### config.mk
export PLATFORM = asap7
export DESIGN_NAME = card_shoe
export DESIGN_NICKNAME = d
export VERILOG_FILES = /design/src/rtl/card_shoe.sv
export SDC_FILE = /design/constraint.sdc
export NUM_CORES = 1
export LEC_CHECK = 0
export ABC_AREA = 1
export BUFFER_PORTS_ARGS = -buffer_cell BUFx2_ASAP7_75t_R
export CORE_MARGIN = 1
export CORE_UTILIZATION = 45
export CORNER = TC
export CTS_BUF_LIST = BUFx16f_ASAP7_75t_R
export DETAILED_ROUTE_END_ITERATION = 8
export GPL_ROUTABILITY_DRIVEN = 1
export HOLD_SLACK_MARGIN = 2.0
export PLACE_DENSITY_LB_ADDON = 0.25
export SLEW_MARGIN = 10
export SYNTH_ARGS = -nofsm -noshare
export SYNTH_HDL_FRONTEND = slang
export SYNTH_SLANG_ARGS = --single-unit
### constraint.sdc
# times in ps, capacitances in fF
create_clock -name slow_clock -period 540 [get_ports slow_clock]
set_input_delay 54 -clock slow_clock [delete_from_list [all_inputs] [get_ports slow_clock]]
set_output_delay 54 -clock slow_clock [all_outputs]
set_load 5 [all_outputs]
### src/rtl/card_shoe.sv
// card_shoe: multi-deck card shoe with per-rank counts and a forward-probing dealer.
// A request picks a start rank (free-running selector or LFSR), then probes
// forward one rank per cycle until it finds a rank with cards left.
module card_shoe #(
  parameter int          DECKS  = 1,
  parameter int          CUT    = 0,
  parameter int          RANDOM = 0,
  parameter logic [15:0] SEED   = 16'hACE1,
  localparam int         CW     = $clog2(52*DECKS+1)
) (
  input  logic          slow_clock,
  input  logic          reset,
  input  logic          shuffle,
  input  logic          deal_req,
  output logic [3:0]    card,
  output logic          card_valid,
  output logic          busy,
  output logic          shoe_empty,
  output logic          cut_reached,
  output logic [CW-1:0] remaining
);

  localparam int NW = $clog2(4*DECKS+1);
  localparam logic [NW-1:0] RANK_FULL = NW'(4*DECKS);
  localparam logic [CW-1:0] SHOE_FULL = CW'(52*DECKS);

  typedef enum logic [1:0] {S_IDLE, S_PROBE, S_FILL} state_t;

  state_t          r_state;
  state_t          w_state_next;
  logic [3:0]      r_sel;
  logic [15:0]     r_lfsr;
  logic [3:0]      r_probe;
  logic [3:0]      r_card;
  logic            r_card_valid;
  logic [CW-1:0]   r_remaining;
  logic [NW-1:0]   r_count [13];

  logic [3:0]      w_start_rank;
  logic [3:0]      w_idx;
  logic [NW-1:0]   w_cur_count;
  logic            w_lfsr_fb;
  logic            w_start;
  logic            w_take;
  logic            w_step;
  logic            w_fill;

  // Start-rank source chosen at elaboration time.
  generate
    if (RANDOM != 0) begin : g_lfsr_start
      assign w_start_rank = 4'(r_lfsr % 16'd13) + 4'd1;
    end else begin : g_sel_start
      assign w_start_rank = r_sel;
    end
  endgenerate

  assign w_idx       = r_probe - 4'd1;
  assign w_cur_count = r_count[w_idx];
  // Right-shifting Fibonacci form of taps 16,14,13,11.
  assign w_lfsr_fb   = r_lfsr[0] ^ r_lfsr[2] ^ r_lfsr[3] ^ r_lfsr[5];

  assign card        = r_card;
  assign card_valid  = r_card_valid;
  assign remaining   = r_remaining;
  assign busy        = (r_state != S_IDLE);
  assign shoe_empty  = (r_remaining == '0);
  assign cut_reached = (r_remaining <= CW'(CUT));

  // Free-running rank selector and LFSR, both advance on every edge.
  always_ff @(posedge slow_clock or posedge reset) begin
    if (reset) begin
      r_sel  <= 4'd1;
      r_lfsr <= SEED;
    end else begin
      r_sel  <= (r_sel == 4'd13) ? 4'd1 : r_sel + 4'd1;
      r_lfsr <= {w_lfsr_fb, r_lfsr[15:1]};
    end
  end

  // State register.
  always_ff @(posedge slow_clock or posedge reset) begin
    if (reset) r_state <= S_IDLE;
    else       r_state <= w_state_next;
  end

  // Next-state and datapath controls; shuffle always wins over a deal.
  always_comb begin
    w_state_next = r_state;
    w_start      = 1'b0;
    w_take       = 1'b0;
    w_step       = 1'b0;
    w_fill       = 1'b0;
    case (r_state)
      S_IDLE: begin
        if (shuffle) begin
          w_state_next = S_FILL;
        end else if (deal_req && (r_remaining != '0)) begin
          w_start      = 1'b1;
          w_state_next = S_PROBE;
        end
      end
      S_PROBE: begin
        if (shuffle) begin
          w_state_next = S_FILL;
        end else if (w_cur_count != '0) begin
          w_take       = 1'b1;
          w_state_next = S_IDLE;
        end else begin
          w_step       = 1'b1;
        end
      end
      S_FILL: begin
        w_fill       = 1'b1;
        w_state_next = S_IDLE;
      end
      default: w_state_next = S_IDLE;
    endcase
  end

  // Shoe contents, probe pointer and dealt-card outputs.
  always_ff @(posedge slow_clock or posedge reset) begin
    if (reset) begin
      r_probe      <= 4'd1;
      r_card       <= 4'd0;
      r_card_valid <= 1'b0;
      r_remaining  <= SHOE_FULL;
      for (int i = 0; i < 13; i++) r_count[i] <= RANK_FULL;
    end else begin
      r_card_valid <= w_take;
      if (w_fill) begin
        r_card      <= 4'd0;
        r_remaining <= SHOE_FULL;
        for (int i = 0; i < 13; i++) r_count[i] <= RANK_FULL;
      end else if (w_take) begin
        r_count[w_idx] <= w_cur_count - 1'b1;
        r_remaining    <= r_remaining - 1'b1;
        r_card         <= r_probe;
      end
      if (w_start) begin
        r_probe <= w_start_rank;
      end else if (w_step) begin
        r_probe <= (r_probe == 4'd13) ? 4'd1 : r_probe + 4'd1;
      end
    end
  end

endmodule

==> impl_metrics.toml, run 1 <==
[run_status]
status = "complete, no violations"

[power_and_ir_drop]
peakVddDrop_mv = 3.41
power_mw = 0.713
p_leak_nw = 50.0
p_per_area_nw_per_um2 = 10300

[floorplan]
die_h_microns = 13.6
rows = 42
dieArea_sq_um = 184
start_util = 0.462
core_sq_um = 130
io_pins = 18
die_w_microns = 13.6

[drt]
m2Wirelength_microns = 486
dr_wl_m3_microns = 570
ant_nets = 0
drc = 0
wl_per_cell_microns = 1.88
dr.pass1.iters = 2
dr_wl_m4_microns = 76
vias = 3953
vias_per_cell = 6.41
drt-total-wl_microns = 1160
drtIter0Drc = 63

[clocking]
clk_pin_slew_ps = 10
postCtsSetupBuffers = 0
cts_tree = "built"
cts_hold_buffers = 0
clock-sinks = 60
cts_root_buf = "BUFx16f"
htree_levels = 3
cts_buffers = 9
clk_latency_ps = 47
post_cts_resized = 0
cts_max_path_buffers = 2

[placement]
dp_slack_ps = 60.8
io_buffers = 17
gp_congestion = 0.615
placed_cells = 602
dp_hpwl_microns = 891

[logic_synthesis]
synth_cells = 447
seq_area_frac_synth = 0.377
synth-async-reset-ratio = 1.00
syn_area_sq_um = 60.3
synth_ff_type = "DFFASRHQNx1"
synth_cell_type_count = 26
yosys.area.top_type = "DFFASRHQNx1"
synth.area.top_cells = "DFFASRHQNx1 38%, OAI21x1 11%, NAND2x1 11%"
synth_top_area_share = 0.377
yosys_warnings = 1
synth-seq-cells = 60
avgSynthCellArea_sq_um = 0.135

[worst_setup_path]
crit_arrival_ps = 505
crit_chain = "INVx2 -> XOR2x2 -> BUFx3 -> OAI21x1 -> AOI21x1 -> NOR2x1 -> AND2x2 -> AOI21x1 -> BUFx3 -> NAND3x1 -> OAI21x1"
worstPathRequired_ps = 565
crit_fanout = 12
ff2ff_setup_slack_ps = 59
crit_type = "flip-flop to flip-flop"
crit_slowest_cell = "DFFASRHQNx1"
max_stage_delay_ps = 85
crit_path_start_kind = "flip-flop"
end_kind = "flip-flop"

[cells_and_area]
nets = 533
layout_common_cells = "75 x NAND2x1, 65 x INVx1, 60 x DFFASRHQNx1, 60 x TIEHIx1, 58 x OAI21x1"
synthToLayoutAreaGrowth_pct = 14.8
layout_commonest_cell = "NAND2x1"
antenna_cells = 0
stdcell_count = 617
drive_gt1_frac = 0.143

[sta]
hold_ws_ps = 31.5
final_hold_viol_count = 0
period_share = 0.890
fin_crit_ps = 481
fin_ws_ps = 59.3
setup_tns_ps = 0
fmax_mhz = 2080
worst_slew_pin_slew_ps = 140
relSlewSlack = 0.562
slew_violations = 0
final-setup-viol-count = 0
rsz0062_at_grt = "false"
clock_skew_ps = 3.04

[global_route]
grt_usage = 0.0844
grt_pass1_wl_microns = 1920
grt_max_degree = 34
grt_overflow_total = 0
grt_pass1_vias = 3783

[worst_hold_path]
hp-class = "primary input to flip-flop"

[job]
drv_cap = 0
registers in the layout, indices dropped and copies added (netlist names):
register / cells
card: 4
card_valid: 1
r_count: 39
r_probe: 4
r_sel: 4
r_state: 2
remaining: 6
where the power goes:
| group | total, mW | internal (mW) | switching, mW |
|---|---|---|---|
| Sequential | 0.177 | 0.145 | 0.0317 |
| Clock | 0.179 | 0.117 | 0.0618 |
| Combinational | 0.358 | 0.107 | 0.251 |
| Total | 0.713 | 0.369 | 0.344 |
path summary, 6_finish.rpt:
check	from	end	depth (start not counted)
setup / recovery	r_probe[2]$_DFFE_PP0P_	r_count[24]$_DFFE_PP0P_	11
hold / removal	shuffle	r_state[1]$_DFFE_PP0P_	2
setup reg to reg	r_probe[2]$_DFFE_PP0P_	r_count[24]$_DFFE_PP0P_	11
hold reg to reg	card[3]$_DFFE_PP0P_	card[3]$_DFFE_PP0P_	1
max in group asynchronous	reset	r_count[2]$_DFFE_PP1P_	3
min in group asynchronous	reset	r_count[7]$_DFFE_PP0P_	2
cells by family after synthesis:
kind of cell | after synthesis | share of synthesized area
compound gates | 106 | 0.204
simple gates | 185 | 0.323
flops | 60 | 0.377
other cells | 1 | 0.000726
buf+inv | 92 | 0.0878
xor+xnor | 3 | 0.00798
routing by layer:
metal / share of wire / vias to the layer above / track usage
M4: 0.065 / 27 / 0.0231
M5: 0.025 / 0 / 0.0214
M1: - / 1523 / -
M6: 0 / 0 / 0
M3: 0.49 / 155 / 0.166
M2: 0.42 / 2248 / 0.203
M7: 0 / - / 0
cell type report:
cell class	instances	area (sq um)
flip-flops and latches	60	22.7
well taps	84	2.45
tie cells	60	2.62
clock buffers	9	2.89
repair buffers	33	2.70
clock inverters	6	0.408
multi-input cells	294	32.2
inverters	71	3.21
fillers	693	61.2
cells in the mapped netlist (2+ instances only):
cell type / count
NAND2x1: 75
INVx1: 66
DFFASRHQNx1: 60
OAI21x1: 58
NOR2x1: 41
NAND3x1: 38
AOI21x1: 28
AND3x1: 16
BUFx3: 9
AND2x2: 7
AO21x1: 7
BUFx2: 6
BUFx6f: 6
OA21x2: 6
OAI22x1: 6
INVx2: 4
NAND2x2: 3
OR3x1: 2
XOR2x2: 2
critical path, delay by kind of cell (launching register included):
family	cells	cell delay, ps
AO/OA/AOI/OAI	4	92
AND/OR/NAND/NOR	3	86
buffers and inverters	3	125
XOR/XNOR	1	56
flip-flops	1	85
metrics by stage:
step	cell area, sq um	utilization
2_1_floorplan	62.9	-
3_3_place_gp	65.9	0.505
3_5_place_dp	65.9	0.505
4_1_cts	69.2	0.531
5_1_grt	69.2	0.531
6_report	69.2	0.531
Power figures use the tool's default switching activity.
==> run 2, diff against run 1 <==
- ABC_AREA: 1 -> default
==> run 2 against run 1 <==
Utilization is 0.80 points lower; critical path type unchanged; clock skew increased by 1.1 ps; sequential cell count did not move; first-iteration DRC count increased by 70%; cell count down 10%; final area down 11%; clock-buffer cell count did not move; register-to-register slack worse by 9 ps; largest cell class unchanged; sequential share of layout area grew 3.9 points; maximum frequency fell by 1.8%.
==> impl_metrics.toml, run 2 <==
[run_status]
status = "complete, no violations"

[clocking]
cts_max_path_buffers = 2
clk_latency_ps = 47
postCtsSetupBuffers = 0
htree_levels = 3
clock-sinks = 60
post_cts_resized = 0
cts_tree = "built"
cts_root_buf = "BUFx16f"
cts_buffers = 9
clk_pin_slew_ps = 10
cts_hold_buffers = 0

[drt]
vias = 3863
ant_nets = 0
drt-total-wl_microns = 1140
dr.pass1.iters = 4
vias_per_cell = 6.99
drtIter0Drc = 107
drc = 0
wl_per_cell_microns = 2.07

[cells_and_area]
final_area_sq_um = 61.9
synthToLayoutAreaGrowth_pct = 12.9
antenna_cells = 0
drive_gt1_frac = 0.264
largest_reg_flops = 39
fin_util = 0.523
layout_common_cells = "60 x DFFASRHQNx1, 60 x TIEHIx1, 47 x INVx1"
regMostFlops = "r_count"
nets = 473

[worst_setup_path]
crit_path_start_kind = "flip-flop"
worstPathRequired_ps = 567
r2r-start = "r_probe[2]$_DFFE_PP0P_"
crit_type = "flip-flop to flip-flop"
rr_endpoint = "r_count[20]$_DFFE_PP1P_"
crit_arrival_ps = 517
r2r_cells = 9
critPathLaunch = "r_probe[2]$_DFFE_PP0P_"
ff2ff_setup_slack_ps = 50
crit_fanout = 40
end_kind = "flip-flop"

[logic_synthesis]
synth_cells = 404
synth_ff_type = "DFFASRHQNx1"
synth_top_area_share = 0.415
synth_cell_type_count = 38
synth-seq-cells = 60
yosys.area.top_type = "DFFASRHQNx1"
syn_area_sq_um = 54.8
yosys_warnings = 1
yosysMostFrequentCell = "DFFASRHQNx1"
synth_commonest_cells = "60 x DFFASRHQNx1, 45 x INVx1, 41 x AO21x1"
synth.area.top_cells = "DFFASRHQNx1 41%, AO21x1 6.5%, AND3x1 5.7%"
synth-async-reset-ratio = 1.00
seq_area_frac_synth = 0.415
avgSynthCellArea_sq_um = 0.136

[global_route]
grt_overflow_total = 0
grt_pass1_wl_microns = 1820
grt_usage = 0.0867
grt_pass1_vias = 3535
grt_max_degree = 42

[sta]
final-setup-viol-count = 0
period_share = 0.907
rsz0062_at_grt = "false"
worst_slew_pin_slew_ps = 205
fin_crit_ps = 490
slew_violations = 0
relSlewSlack = 0.358
final_hold_viol_count = 0
setup_tns_ps = 0
fmax_mhz = 2040
clock_skew_ps = 4.13

[job]
drv_cap = 0

[floorplan]
rows = 40
io_pins = 18
dieArea_sq_um = 170
start_util = 0.463
core_sq_um = 118
die_h_microns = 13.0
die_w_microns = 13.0

[worst_hold_path]
min_to = "r_state[1]$_DFFE_PP0P_"
holdPathStages = 2
min_from = "shuffle"
hp-class = "primary input to flip-flop"

[power_and_ir_drop]
peakVddDrop_mv = 2.88
p_per_area_nw_per_um2 = 8400
p_leak_nw = 48.1
power_mw = 0.520

[placement]
io_buffers = 17
place_area_sq_um = 58.7
gp_congestion = 0.603
dp_hpwl_microns = 794
[run 2: changes by cell type after synthesis, moves of 13 or more]
| cell | change |
|---|---|
| AOI21x1 | -22 |
| OA211x2 | +13 |
| AO21x1 | +34 |
| NAND2x1 | -41 |
| NOR2x1 | -23 |
| OAI21x1 | -54 |
| AND3x1 | +20 |
| INVx1 | -21 |
| OA21x2 | +21 |
| AND2x2 | +18 |
| NAND3x1 | -37 |
| BUFx2 | +15 |
[run 2: worst max-delay path, cell delays in order (launching register included)]
cell and delay, ps:
DFFASRHQNx1 105, INVx1 57, XNOR2x2 53, AO221x1 37
OR4x2 52, OR2x6 35, NAND2x2 23, INVx5 34
NAND2x1 34, OA21x2 28
[run 2: worst max path at each step]
stage / endpoint / slack, ps / cells past startpoint
2_1_floorplan: r_count[20]$_DFFE_PP1P_ / 135 / 12
6_report: r_count[20]$_DFFE_PP1P_ / 50 / 9
3_5_place_dp: r_count[20]$_DFFE_PP1P_ / 62 / 9
5_1_grt: r_count[20]$_DFFE_PP1P_ / 41 / 9
3_3_place_gp: r_count[29]$_DFFE_PP1P_ / 67 / 9
4_1_cts: r_count[20]$_DFFE_PP1P_ / 60 / 9
[run 2: layer usage]
| metal | track usage | vias up | wire, microns |
|---|---|---|---|
| M7 | 0 | - | 0 |
| M6 | 0 | 0 | 0 |
| M5 | 0.0312 | 0 | 29 |
| M4 | 0.0181 | 27 | 98 |
| M3 | 0.173 | 223 | 568 |
| M2 | 0.203 | 2161 | 448 |
| M1 | - | 1452 | - |
[run 2: kinds of logic after synthesis]
logic type,count (synthesis),share of synthesized area
AOI/OAI and AO/OA,126,0.252
xor gates and xnor gates,5,0.0149
buffers and inverters,76,0.0928
DFF,60,0.415
other,1,0.000798
and+or+nand+nor,136,0.225
[run 2: through the flow]
stage	hold WS (ps)	cells	setup slack [ps]
final	30.8	553	50.4
after global routing	28.4	553	40.9
after CTS	28.5	553	60.3
after detailed placement	59.9	538	62.1
after global placement	58.7	538	67.2
after floorplan	56.2	463	135
[run 2: area by class of cell]
cell class	instances	area, sq um
Tie cell	60	2.62
Timing Repair Buffer	25	1.94
Tap cell	80	2.33
Clock buffer	9	2.89
Clock inverter	6	0.321
Inverter	46	2.08
Sequential cell	60	22.7
Multi-Input combinational cell	267	27.0
Fill cell	622	56.5
[run 2: power breakdown]
group	switching (mW)	leakage, nW	internal (mW)
Sequential	0.0142	9.89	0.109
Clock	0.0594	4.86	0.116
Combinational	0.139	33.3	0.0823
==> run 3, diff against run 2 <==
- BUFFER_PORTS_ARGS: -buffer_cell BUFx2_ASAP7_75t_R -> -buffer_cell BUFx4_ASAP7_75t_R
- CAP_MARGIN: default -> 40
==> run 3 against run 2 <==
Sequential cell count stayed put; first-iteration DRC count is 14% higher; power is 1.7% higher; critical path depth is 1 higher; maximum frequency is 2.8% lower; final area is 1.1% higher; via count is 2.8% higher; die area stayed put; global-route usage is 0.089 points higher; register-to-register slack worse by 14 ps; sequential power hardly changed; cell count is 0.36% higher.
==> impl_metrics.toml, run 3 (synthesis results as in run 2) <==
[run_status]
status = "complete, no violations"

[clocking]
post_cts_resized = 0
htree_levels = 3
clk_pin_slew_ps = 10
cts_root_buf = "BUFx16f"
cts_buffers = 9
clk_latency_ps = 50
cts_tree = "built"
postCtsSetupBuffers = 0
cts_max_path_buffers = 2
clock-sinks = 60
cts_hold_buffers = 0

[sta]
worst_slew_pin_slew_ps = 228
fin_ws_ps = 36.3
relSlewSlack = 0.288
period_share = 0.933
fmax_mhz = 1990
clock_skew_ps = 7.11
slew_violations = 0
final_hold_viol_count = 0
rsz0062_at_grt = "false"
final-setup-viol-count = 0
setup_tns_ps = 0
fin_crit_ps = 504

[power_and_ir_drop]
peakVddDrop_mv = 3.13
power_mw = 0.529
p_leak_nw = 49.7
p_per_area_nw_per_um2 = 8450

[drt]
m2Wirelength_microns = 453
drtIter0Drc = 122
drc = 0
vias = 3971
ant_nets = 0
dr_wl_m3_microns = 570
dr.pass1.iters = 4
drt-total-wl_microns = 1140
dr_wl_m4_microns = 92
wl_per_cell_microns = 2.06
vias_per_cell = 7.15

[worst_setup_path]
crit_chain = "INVx1 -> OA211x2 -> OA21x2 -> AO221x1 -> OR4x2 -> OR2x6 -> NAND2x2 -> INVx5 -> NAND2x1 -> OA21x2"
cpMostUsedCell = "OA21x2"
cpLargestDelayFamily = "compound AO/OA/AOI/OAI gates"
crit_slowest_cell = "DFFASRHQNx1"
crit_type = "flip-flop to flip-flop"
max_stage_delay_ps = 74
crit_arrival_ps = 533
path_buf_inv = 2
crit_fanout = 40
end_kind = "flip-flop"
worstPathRequired_ps = 569
crit_path_start_kind = "flip-flop"

[cells_and_area]
final.fill_count = 636
antenna_cells = 0
final_area_sq_um = 62.6
largest_reg_flops = 39
fin_util = 0.529
synthToLayoutAreaGrowth_pct = 14.1
regMostFlops = "r_count"
nets = 474
drive_gt1_frac = 0.274
layout_common_cells = "60 x DFFASRHQNx1, 60 x TIEHIx1, 44 x INVx1"

[floorplan]
io_pins = 18
rows = 40
start_util = 0.463
dieArea_sq_um = 170
die_w_microns = 13.0
die_h_microns = 13.0
core_sq_um = 118

[placement]
dp_slack_ps = 57.7
place_area_sq_um = 59.3
gp_congestion = 0.611
io_buffers = 17
dp_hpwl_microns = 779

[global_route]
grt_pass1_vias = 3560
grt_pass1_wl_microns = 1860
grt_max_degree = 43
grt_usage = 0.0876
grt_overflow_total = 0

[job]
drv_cap = 0

[worst_hold_path]
hp-class = "primary input to flip-flop"
==> run 3: changes by cell type in the layout (fill, tap and decap cells not counted), sizes merged <==
cell  before  now
INV       52   53
BUF       34   35
==> run 3: layout make-up <==
type	instances	area [sq um]	area share
clock buffers	9	2.89	0.0461
clock inverters	7	0.437	0.00699
inverters	46	2.08	0.0333
multi-input cells	267	27.0	0.431
flip-flops and latches	60	22.7	0.363
well taps	80	2.33	0.0373
tie cells	60	2.62	0.0419
repair buffers	26	2.52	0.0403
==> run 3: path summary, 6_finish.rpt <==
| path | end | from | slack, ps | cells past startpoint |
|---|---|---|---|---|
| min in group asynchronous | r_state[1]$_DFFE_PP0P_ | reset | 51 | 2 |
| max reg2reg | r_count[29]$_DFFE_PP1P_ | r_probe[0]$_DFFE_PP1P_ | 36 | 10 |
| max in group asynchronous | r_count[14]$_DFFE_PP1P_ | reset | 344 | 3 |
| min | r_state[1]$_DFFE_PP0P_ | shuffle | 34 | 2 |
| max | r_count[29]$_DFFE_PP1P_ | r_probe[0]$_DFFE_PP1P_ | 36 | 10 |
| min reg2reg | r_count[14]$_DFFE_PP1P_ | r_count[14]$_DFFE_PP1P_ | 58 | 1 |
==> run 3: power breakdown <==
group | total (mW) | leakage [nW] | switching [mW] | internal [mW]
clock | 0.180 | 5.01 | 0.0624 | 0.117
combinational | 0.226 | 34.8 | 0.140 | 0.0862
sequential | 0.123 | 9.89 | 0.0143 | 0.109
total | 0.529 | 49.7 | 0.217 | 0.312
==> run 3: routing by layer <==
metal,vias to the layer above,GRT usage,part of all wire
M1,1454,-,-
M2,2259,0.215,0.40
M3,227,0.172,0.50
M4,31,0.0195,0.080
M5,0,0.0241,0.024
M6,0,0,0
M7,-,0,0
==> run 3: metrics by stage <==
stage	instances	hold WS, ps
2_1_floorplan	463	56.2
6_report	555	34.0
3_3_place_gp	539	58.6
4_1_cts	555	35.8
3_5_place_dp	539	59.0
5_1_grt	555	34.3
